$ cat config.mk
export PLATFORM = asap7
export DESIGN_NAME = spi_txn_arbiter
export DESIGN_NICKNAME = d
export VERILOG_FILES = /design/src/rtl/spi_txn_arbiter.sv
export SDC_FILE = /design/constraint.sdc
export NUM_CORES = 1
export LEC_CHECK = 0
export ABC_AREA = 1
export BUFFER_PORTS_ARGS = -buffer_cell BUFx4_ASAP7_75t_R
export CORE_UTILIZATION = 54
export CORNER = WC
export CTS_CLUSTER_SIZE = 12
export DETAILED_ROUTE_END_ITERATION = 8
export HOLD_SLACK_MARGIN = 10.0
export PLACE_DENSITY = 0.82
export SLEW_MARGIN = 20
export SYNTH_ARGS = -nofsm -noshare
export SYNTH_HDL_FRONTEND = slang
export SYNTH_SLANG_ARGS = --single-unit
$ cat constraint.sdc
# times in ps, capacitances in fF
create_clock -name i_clk -period 460 [get_ports i_clk]
set_input_delay 46 -clock i_clk [delete_from_list [all_inputs] [get_ports i_clk]]
set_output_delay 46 -clock i_clk [all_outputs]
set_load 1 [all_outputs]
$ cat src/rtl/spi_txn_arbiter.sv
// spi_txn_arbiter: round-robin two-port arbiter that sequences single-byte SPI master transfers
// with a txc-edge completion, a timeout abort and an idle gap between transactions.
module spi_txn_arbiter #(
  parameter int DATA    = 8,
  parameter int TIMEOUT = 64,
  parameter int TW      = 7,
  parameter int GAP     = 2
) (
  input  logic            i_clk,
  input  logic            i_preset,
  input  logic            i_req0,
  input  logic            i_req1,
  input  logic [DATA-1:0] i_wdata0,
  input  logic [DATA-1:0] i_wdata1,
  input  logic [2:0]      i_cfg0,
  input  logic [2:0]      i_cfg1,
  input  logic            i_txc,
  input  logic [DATA-1:0] i_m_rdata_in,
  output logic            o_gnt0,
  output logic            o_gnt1,
  output logic            o_done0,
  output logic            o_done1,
  output logic [DATA-1:0] o_rdata,
  output logic            o_err,
  output logic            o_busy,
  output logic            o_spe,
  output logic            o_m_wr_rdbar,
  output logic            o_master_control,
  output logic [DATA-1:0] o_m_wdata,
  output logic [2:0]      o_m_addr
);
  localparam int GW = $clog2(GAP + 2);
  typedef enum logic [1:0] {IDLE, ARM, RUN, DONE} state_t;
  state_t        r_state;
  logic          r_lp, r_own, r_txc_d, r_spe;
  logic [TW-1:0] r_cnt;
  logic [GW-1:0] r_gap;
  logic          w_any, w_pick1, w_edge, w_tmo;
  assign w_any   = i_req0 | i_req1;
  // on a tie the port that did not win last time gets the grant
  assign w_pick1 = i_req1 & (~i_req0 | ~r_lp);
  assign w_edge  = i_txc & ~r_txc_d;
  assign w_tmo   = r_cnt == TW'(TIMEOUT - 1);
  assign o_spe            = r_spe;
  assign o_m_wr_rdbar     = r_spe;
  assign o_master_control = r_spe;
  always_ff @(posedge i_clk or posedge i_preset) begin
    if (i_preset) begin
      r_state   <= IDLE;
      r_lp      <= 1'b1;
      r_own     <= 1'b0;
      r_txc_d   <= 1'b0;
      r_spe     <= 1'b0;
      r_cnt     <= '0;
      r_gap     <= '0;
      o_gnt0    <= 1'b0;
      o_gnt1    <= 1'b0;
      o_done0   <= 1'b0;
      o_done1   <= 1'b0;
      o_rdata   <= '0;
      o_err     <= 1'b0;
      o_busy    <= 1'b0;
      o_m_wdata <= '0;
      o_m_addr  <= '0;
    end else begin
      o_gnt0  <= 1'b0;
      o_gnt1  <= 1'b0;
      o_done0 <= 1'b0;
      o_done1 <= 1'b0;
      case (r_state)
        IDLE: begin
          if (r_gap != '0) begin
            r_gap  <= r_gap - GW'(1);
            o_busy <= r_gap != GW'(1);
          end else if (w_any) begin
            r_own     <= w_pick1;
            r_lp      <= w_pick1;
            o_gnt0    <= ~w_pick1;
            o_gnt1    <= w_pick1;
            o_m_wdata <= w_pick1 ? i_wdata1 : i_wdata0;
            o_m_addr  <= w_pick1 ? i_cfg1 : i_cfg0;
            r_spe     <= 1'b1;
            o_busy    <= 1'b1;
            r_state   <= ARM;
          end else begin
            o_busy <= 1'b0;
          end
        end
        ARM: begin
          r_cnt   <= '0;
          r_txc_d <= i_txc;
          r_state <= RUN;
        end
        RUN: begin
          r_txc_d <= i_txc;
          r_cnt   <= r_cnt + TW'(1);
          // a completing txc edge beats a timeout landing in the same cycle
          if (w_edge || w_tmo) begin
            o_rdata <= w_edge ? i_m_rdata_in : '0;
            o_err   <= ~w_edge;
            o_done0 <= ~r_own;
            o_done1 <= r_own;
            r_spe   <= 1'b0;
            r_state <= DONE;
          end
        end
        DONE: begin
          r_gap   <= GW'(GAP);
          o_busy  <= GAP != 0;
          r_state <= IDLE;
        end
      endcase
    end
  end
endmodule

==> results of run 1 <==
layer usage:
metal	part of all wire (%)	wire, um	global-route usage [%]	vias to the layer above
M1	-	-	-	883
M2	35	198	18.2	1211
M3	48	275	16.8	142
M4	12	69	4.08	32
M5	5.1	29	3.36	0
M6	0	0	0	0
M7	0	0	0	-
layout by cell type, fill, tap and decap left out:
cell | netlist | final
OAI21x1_ASAP7_75t_R | 36 | 36
TIEHIx1_ASAP7_75t_R | 1 | 40
AND2x2_ASAP7_75t_R | 4 | 4
AND2x4_ASAP7_75t_R | 2 | 2
AOI21x1_ASAP7_75t_R | 26 | 26
BUFx10_ASAP7_75t_R | 0 | 1
NOR2x2_ASAP7_75t_R | 2 | 2
AND4x2_ASAP7_75t_R | 1 | 1
BUFx3_ASAP7_75t_R | 0 | 1
DFFASRHQNx1_ASAP7_75t_R | 40 | 40
AOI211x1_ASAP7_75t_R | 1 | 1
AOI22x1_ASAP7_75t_R | 2 | 2
INVx2_ASAP7_75t_R | 1 | 2
INVx8_ASAP7_75t_R | 1 | 1
BUFx2_ASAP7_75t_R | 7 | 31
INVx3_ASAP7_75t_R | 0 | 1
BUFx4_ASAP7_75t_R | 0 | 62
NAND3x1_ASAP7_75t_R | 2 | 2
INVx1_ASAP7_75t_R | 46 | 45
AO22x1_ASAP7_75t_R | 1 | 1
NOR2x1_ASAP7_75t_R | 12 | 12
AND3x1_ASAP7_75t_R | 3 | 3
MAJx2_ASAP7_75t_R | 1 | 1
INVx5_ASAP7_75t_R | 2 | 2
AO21x1_ASAP7_75t_R | 8 | 8
NAND2x1_ASAP7_75t_R | 15 | 15
layout make-up:
| cell class | instances | area, um2 | share of cell area, % |
|---|---|---|---|
| Clock buffer | 7 | 0.642 | 1.51 |
| Clock inverter | 1 | 0.0729 | 0.171 |
| Multi-Input combinational cell | 116 | 12.7 | 29.8 |
| Tie cell | 40 | 1.75 | 4.11 |
| Inverter | 50 | 2.43 | 5.73 |
| Timing Repair Buffer | 88 | 8.24 | 19.4 |
| Sequential cell | 40 | 15.2 | 35.7 |
| Tap cell | 54 | 1.57 | 3.70 |
sequential cells by signal (all words and copies together), names as in the netlist:
register,cells
o_m_wdata,8
o_rdata,8
r_cnt,7
o_m_addr,3
r_gap,2
r_state,2
o_busy,1
o_done0,1
o_done1,1
o_err,1
o_gnt0,1
o_gnt1,1
o_m_wr_rdbar,1
r_lp,1
r_own,1
r_txc_d,1
worst min-delay path by stage:
stage / from / slack, ps / end
after global routing: i_wdata0[6] / 15 / o_m_wdata[6]
after floorplan: i_m_rdata_in[0] / 55 / o_rdata[0]
final: i_wdata0[5] / 19 / o_m_wdata[5]
after CTS: i_wdata0[0] / 17 / o_m_wdata[0]
after global placement: o_rdata[0] / 82 / o_rdata[0]
after detailed placement: o_rdata[0] / 83 / o_rdata[0]
worst max-delay path: stages (launching register included):
cell and delay (ps):
DFFASRHQNx1_ASAP7_75t_R 135, INVx5_ASAP7_75t_R 32, NOR2x2_ASAP7_75t_R 42, AND2x4_ASAP7_75t_R 64, INVx8_ASAP7_75t_R 18, OAI21x1_ASAP7_75t_R 44
AND2x4_ASAP7_75t_R 54
cell families after synthesis:
family / share of synthesized area, %
AOI/OAI and AO/OA: 27.1
buffers and inverters: 11.4
DFF: 48.2
adders and majority gates: 0.417
and+or+nand+nor: 12.7
other: 0.139
stage by stage:
stage | instance area [um2] | hold slack [ps] | instances | worst slack, ps
final | 42.5 | 19.0 | 396 | 39.5
after global routing | 42.5 | 15.1 | 396 | 21.4
after CTS | 42.5 | 16.8 | 396 | 38.2
after detailed placement | 40.3 | 82.8 | 367 | 51.3
after global placement | 40.3 | 82.3 | 367 | 58.0
after floorplan | 33.1 | 54.6 | 256 | 72.8
synth_stat cells:
master	n
AND4x2_ASAP7_75t_R	1
BUFx4f_ASAP7_75t_R	1
INVx8_ASAP7_75t_R	1
INVx2_ASAP7_75t_R	1
AOI21x1_ASAP7_75t_R	26
MAJx2_ASAP7_75t_R	1
BUFx12f_ASAP7_75t_R	2
NAND3x1_ASAP7_75t_R	2
INVx1_ASAP7_75t_R	46
AOI211x1_ASAP7_75t_R	1
TIEHIx1_ASAP7_75t_R	1
AOI22x1_ASAP7_75t_R	2
AND2x2_ASAP7_75t_R	4
INVx5_ASAP7_75t_R	2
DFFASRHQNx1_ASAP7_75t_R	40
AO21x1_ASAP7_75t_R	8
OAI21x1_ASAP7_75t_R	36
AND2x4_ASAP7_75t_R	2
NOR2x2_ASAP7_75t_R	2
BUFx2_ASAP7_75t_R	7
AND3x1_ASAP7_75t_R	3
NAND2x1_ASAP7_75t_R	15
AO22x1_ASAP7_75t_R	1
NOR2x1_ASAP7_75t_R	12
repair_timing:
item / 4_1_cts / 5_1_grt
hold buffers: 21 / 0
setup buffers: 0 / 0
endpoints found under the hold margin: 39 / 0
power breakdown:
part / internal (mW) / total [mW] / switching, mW / leakage [nW]
sequential: 0.120 / 0.143 / 0.0230 / 88.2
combinational: 0.0875 / 0.188 / 0.100 / 327
clock: 0.0182 / 0.0436 / 0.0254 / 11.0
==> results.txt, run 1 <==
The layout net count is 376, and the total wire length after detailed routing is 572 um. The floorplan step defined a die boundary enclosing 92.7 um2. The run finished with clean final reports. In the routed layout, each cell is associated on average with a via count of 5.73. The tool flagged a number of max-cap violations equal to 0. The worst hold path was traced through 5 stages. The smallest clock period supported by the final layout is computed as 420 ps. The worst register-to-register path has a depth of 6. Setup violations remaining at the end of the flow were counted as 0. The total global-route track usage came out at 8.62%. For the final database, setup skew stands at 9.01 ps. The run gives 40 ps as the reg-to-reg setup timing slack. Type of the tightest min-delay check: input pin to register.

The design draws 0.374 mW. The I/O pin total is 63, and the peak supply drop is 2.68 mV. The tools report the count of cell types in the netlist as 24. Capture point of the critical path: o_done0. The tools report the number of global-route vias before repair as 2255. Summing every instance area after synthesis gives 31.4 um2. Measured on the finished design, the core utilization comes to 77.2%. The detailed-placement wirelength estimate is 453 um. In this run the static leakage power is 427 nW. Routability-driven placement finished with a final weighted congestion of 0.524. Once the clock tree was built, the resizer swapped 0 gates to a different size.

For the effective utilization at floorplan, the log shows 57.0%. The endpoint identified for the worst register-to-register timing path is o_done0. The critical path startpoint is r_state[0].

For this run, design rule violations remaining after detail routing come to 0. The first detailed-routing pass ran for 2 iterations. The number of antenna diodes in the final layout is 0.

Clock tree synthesis found a total of 40 sinks. The final setup TNS was 0 ps. For this run the aggregate overflow at the end of global routing stands at 0. The mean cell area of the mapped netlist was 0.145 um2.

The arrival time reported for the critical path endpoint was 472 ps. Ranked by total cell area, the synthesized netlist is headed by DFFASRHQNx1_ASAP7_75t_R, OAI21x1_ASAP7_75t_R, AOI21x1_ASAP7_75t_R, INVx1_ASAP7_75t_R, NAND2x1_ASAP7_75t_R. In this run the power density over the cells is 8800 mW/mm2.

The remaining number of nets flagged by the antenna check after routing came out at 0. The width of the chip was 9.63 um; the number of standard cells after synthesis was 217. The vertical die dimension was 9.63 um.

Cell chosen for the clock root: BUFx2_ASAP7_75t_R. Setup repair after global routing left no endpoint under its margin. Number of warning messages in the yosys log: 1.

The count of vias placed by the detailed router was 2268. The ratio of cells with drive above 1 in the final layout was 32.5%. From synthesis to final layout, the design area changed by 35.3%. The largest total area in the synthesized netlist belongs to DFFASRHQNx1_ASAP7_75t_R.

The area share of the largest cell type after synthesis is 48.2%, and the DRC marker count from the first detailed-route iteration is 25. For this run, the top clock speed supported by timing is 2380 MHz. The filler cells instantiated in the layout total 299. Count of state elements after synthesis: 40.

The tools report the maximum count of clock buffers along a single path as 2. Sequential elements use 48.2% of the synthesized area. The core region is 55.1 um2.

The class of the most critical setup path was register to register. Port buffering added 62 buffers. The relative slew slack came out at 49.3%. TritonCTS built the clock tree. The run gives 5 as the number of buffers created by CTS. At the pin with the least slew margin, the transition time is 162 ps.

The first global-routing pass estimated 1.01 mm of wire. The routed wirelength normalized by instance count was 1.44 um; the fraction of the cycle the final worst path needs was 91.4%. STA puts the critical path data required time at 511 ps. CTS built an H-tree with a depth of 2.

The critical path startpoint category is a register. At the later pin of the worst-skew pair, clock insertion delay measures 80 ps. The floorplan has 27 rows.

The highest fanout seen on the critical path was 10; the clock-pin slew reported for the worst setup and hold paths after clock tree synthesis was 57 ps. The run gives 0 as the number of pins with negative max-slew slack in the final report. The worst setup path is captured at a register. The tools report the maximum number of pins on one net before global-route repair as 22. In this run the critical register-to-register path is launched from r_state[0]. The final-report hold violation count is 0.
Power figures use the tool's default switching activity.
==> inputs of run 2 (changes only) <==
ABC_AREA = not set   (was 1)
CORE_UTILIZATION = 52   (was 54)
PLACE_DENSITY = not set   (was 0.82)
PLACE_DENSITY_LB_ADDON = 0.08   (was not set)
==> results.txt, run 2 <==
The critical path buffer and inverter count is 0 (was 2), and the power density relative to cell area is 9470 mW/mm2 (was 8800 mW/mm2). The width of the chip was 9.25 um (was 9.63 um). The largest stage delay on the critical path was 125 ps (was 135 ps). For the overall die area, the log shows 85.6 um2 (was 92.7 um2). Number of buffers created by CTS: 5 (unchanged). Setup repair after global routing left no endpoint under its margin. The run gives 2300 MHz (was 2380 MHz) as the highest achievable clock rate.

The netlist area before placement is 27.3 um2 (was 31.4 um2). The tools report the peak supply drop as 2.14 mV (was 2.68 mV). The logs give 0.559 (was 0.524) for the final estimated routing congestion in global placement and 50.4 um2 (was 55.1 um2) for the core region area.

The maximum number of pins on one net before global-route repair came out at 23 (was 22). Async set-or-reset flop fraction in the synthesized netlist: 100% (unchanged). Type of the tightest min-delay check: input pin to asynchronous set/reset pin (was input pin to register).

The level count of the clock H-tree came out at 2 (unchanged). The number of clock sinks is 40 (unchanged), and the number of standard cells after synthesis is 180 (was 217). The slowest library cell on the worst path is DFFASRHQNx1_ASAP7_75t_R (unchanged). The run finished with clean final reports.

The static leakage is 390 nW (was 427 nW), and the diode insertion count for antenna repair is 0 (unchanged). Kind of cell adding the most delay to the critical path: simple AND/OR/NAND/NOR gates (unchanged). The tools report the detailed-routing iteration count for the pre-antenna-repair pass as 3 (was 2). The vertical die dimension was 9.25 um (was 9.63 um); the via density per instance was 6.05 (was 5.73). For the instance count after placement with tap cells included, the log shows 330 (was 367).

Leading cell type by number of instances after synthesis: INVx1_ASAP7_75t_R (unchanged). The class of the most critical setup path was register to register (unchanged). The leading cell type in the layout, fill and taps excluded is BUFx4_ASAP7_75t_R (unchanged). Area of the multi-input gates: 9.43 um2 (was 12.7 um2). Ratio of cells with drive above 1 in the final layout: 42.2% (was 32.5%).

Top cells by area, synth: DFFASRHQNx1_ASAP7_75t_R, INVx1_ASAP7_75t_R, AO222x2_ASAP7_75t_R, AO22x1_ASAP7_75t_R, AO21x1_ASAP7_75t_R (was DFFASRHQNx1_ASAP7_75t_R, OAI21x1_ASAP7_75t_R, AOI21x1_ASAP7_75t_R, INVx1_ASAP7_75t_R, NAND2x1_ASAP7_75t_R). The standard-cell row count was 26 (was 27). The run gives 0 (unchanged) as the number of pins with negative max-slew slack in the final report. The run gives 54.2% (was 57.0%) as the effective utilization at floorplan.

Critical path startpoint category: a register (unchanged). The number of warning messages in the yosys log came out at 1 (unchanged). Highest-count cells in the layout ignoring fill and taps: BUFx4_ASAP7_75t_R, INVx1_ASAP7_75t_R, BUFx2_ASAP7_75t_R (was BUFx4_ASAP7_75t_R, INVx1_ASAP7_75t_R, DFFASRHQNx1_ASAP7_75t_R, TIEHIx1_ASAP7_75t_R, OAI21x1_ASAP7_75t_R). The highest fanout seen on the critical path works out to 9 (was 10).

The clock-pin slew reported for the worst setup and hold paths after clock tree synthesis is 58 ps (was 57 ps). For the share of the yosys chip area belonging to registers, the log shows 55.5% (was 48.2%). The total wire length after detailed routing came out at 599 um (was 572 um). The mean cell area of the mapped netlist is 0.152 um2 (was 0.145 um2), and the area share of the largest cell type after synthesis is 55.5% (was 48.2%). The detailed-placement wirelength estimate is 424 um (was 453 um), and the total of fill cells in the finished design is 223 (was 299). The dominant synthesized flop cell was DFFASRHQNx1_ASAP7_75t_R (unchanged).

The I/O pin total is 63 (unchanged), and the final setup TNS is 0 ps (unchanged). Area growth from synthesis to layout: 44.8% (was 35.3%). For the layout net count, the log shows 349 (was 376). The logs give 0 (unchanged) for the number of buffers added for setup after CTS and 0 (unchanged) for the count of max-cap constraint violations. Remaining number of nets flagged by the antenna check after routing: 0 (unchanged).

Kind of end point of the critical path: a register (unchanged). Cell chosen for the clock root: BUFx2_ASAP7_75t_R (unchanged). The count of buffers from port buffering was 62 (unchanged); the minimum period implied by the final worst setup slack was 436 ps (was 420 ps).

DRC marker count from the first detailed-route iteration: 39 (was 25). The count of state elements after synthesis was 40 (unchanged). The routed wirelength normalized by instance count came out at 1.63 um (was 1.44 um). The arrival time reported for the critical path endpoint is 514 ps (was 472 ps), and the slew at the pin with the worst max-slew slack is 148 ps (was 162 ps).

Post-route non-filler standard cell count: 367 (was 396). For the data required time of the worst path, the log shows 538 ps (was 511 ps). Total setup violations reported at the end of the flow: 0 (unchanged). Cell-by-cell trace of the critical path: OR4x1, OR4x1, OR3x1, OA211x2 (was INVx5, NOR2x2, AND2x4, INVx8, OAI21x1, AND2x4). Remaining global-route overflow: 0 (unchanged). The DRC violation count after routing is 0 (unchanged). Registers with the highest flip-flop counts: o_m_wdata x8, o_rdata x8, r_cnt x7 (unchanged). The total global-route track usage is 8.77% (was 8.62%). Maximum count of clock buffers along a single path: 2 (unchanged).

The most repeated library cell on the critical path is OR4x1_ASAP7_75t_R (was AND2x4_ASAP7_75t_R). TritonCTS built the clock tree. The tools report the area taken by flip-flops and latches as 15.2 um2 (unchanged). The count of vias placed by the detailed router was 2222 (was 2268); the fraction of the cycle the final worst path needs was 94.7% (was 91.4%). Most area-hungry cell type in the Yosys netlist: DFFASRHQNx1_ASAP7_75t_R (unchanged). Wire length of the first global-routing pass: 977 um (was 1.01 mm). Top cell types by occurrence after synthesis: INVx1_ASAP7_75t_R, DFFASRHQNx1_ASAP7_75t_R, BUFx2_ASAP7_75t_R (was INVx1_ASAP7_75t_R, DFFASRHQNx1_ASAP7_75t_R, OAI21x1_ASAP7_75t_R). For the count of cell types in the netlist, the log shows 25 (was 24).

Number of global-route vias before repair: 2146 (was 2255). The worst clock skew on the final layout was 7.64 ps (was 9.01 ps). The logs give 0 (unchanged) for the final-report hold violation count and 53.8% (was 49.3%) for the relative slew slack. The clock latency reported for the late side of the worst-skew pair was 80 ps (about the same).
## run 2: cell types whose count changed in the layout (fill, tap and decap cells not counted), moves of 4 or more
cell                 delta
AO32x1_ASAP7_75t_R      +5
NAND2x1_ASAP7_75t_R    -12
OR3x1_ASAP7_75t_R       +7
AO222x2_ASAP7_75t_R     +8
OA21x2_ASAP7_75t_R      +7
BUFx2_ASAP7_75t_R      +11
OAI21x1_ASAP7_75t_R    -30
AOI21x1_ASAP7_75t_R    -25
NOR2x1_ASAP7_75t_R      -4
AO22x1_ASAP7_75t_R      +7
## run 2: final timing paths
check | slack [ps] | to | cells after the start | start
max | 24 | o_m_wr_rdbar | 4 | r_state[1]
min | 24 | o_rdata[5] | 3 | i_preset
max reg2reg | 24 | o_m_wr_rdbar | 4 | r_state[1]
min reg2reg | 92 | o_done0 | 1 | r_own
max in group asynchronous | 299 | o_m_addr[0] | 4 | i_preset
min in group i_clk | 24 | o_rdata[4] | 3 | i_m_rdata_in[4]
## run 2: timing repair
action / in CTS / in global routing
hold buffers: 26 / 3
endpoints found under the setup margin: 0 / 8
endpoints found under the hold margin: 40 / 3
resized for setup: 0 / 1
## run 2: layout make-up
cell class | instances | share of cell area (%)
Sequential cell | 40 | 38.3
Tap cell | 52 | 3.83
Clock inverter | 1 | 0.221
Tie cell | 40 | 4.42
Timing Repair Buffer | 100 | 23.1
Clock buffer | 7 | 1.55
Multi-Input combinational cell | 84 | 23.8
Inverter | 43 | 4.79
## run 2: metal layers
metal	share of wire (%)	wire, um	vias to the layer above	global-route usage [%]
M1	-	-	833	-
M7	0	0	-	0
M2	32	192	1195	16.6
M6	0	0	0	0
M3	52	313	155	18.4
M5	5.2	31	0	3.40
M4	10	61	39	4.49
## run 2: metrics by stage
stage          util, %  hold WS (ps)  cell area, um2  setup WS [ps]  total power, mW
2_1_floorplan        -          56.6            29.0           16.7            0.267
3_3_place_gp      72.8          94.3            36.7           30.6            0.325
3_5_place_dp      72.8          95.0            36.7           15.1            0.328
4_1_cts           78.0          10.1            39.3           8.21            0.373
5_1_grt           78.5          17.6            39.6           10.2            0.389
6_report          78.5          23.9            39.6           24.4            0.375
## run 2: worst register-to-register path, stage delays in order (launching register included)
cell                     delay (ps)
DFFASRHQNx1_ASAP7_75t_R         125
OR4x1_ASAP7_75t_R                77
OR4x1_ASAP7_75t_R                83
OR3x1_ASAP7_75t_R                79
OA211x2_ASAP7_75t_R              71
## run 2: logic make-up (layout without fill, tap and decap cells)
kind of cell           after synthesis  count (layout)  share of synthesized area [%]
other                                1              40                          0.160
flip-flops                          40              40                           55.5
AO/OA/AOI/OAI                       50              50                           22.2
AND/OR/NAND/NOR                     32              32                           10.9
XOR/XNOR                             2               2                           1.17
buffers and inverters               55             151                           10.1
## run 2: power by group
part | leakage, nW | total (mW) | switching [mW] | internal, mW
logic | 291 | 0.190 | 0.0814 | 0.108
clock network | 10.4 | 0.0432 | 0.0263 | 0.0170
registers | 88.4 | 0.142 | 0.0212 | 0.120
total | 390 | 0.375 | 0.129 | 0.246
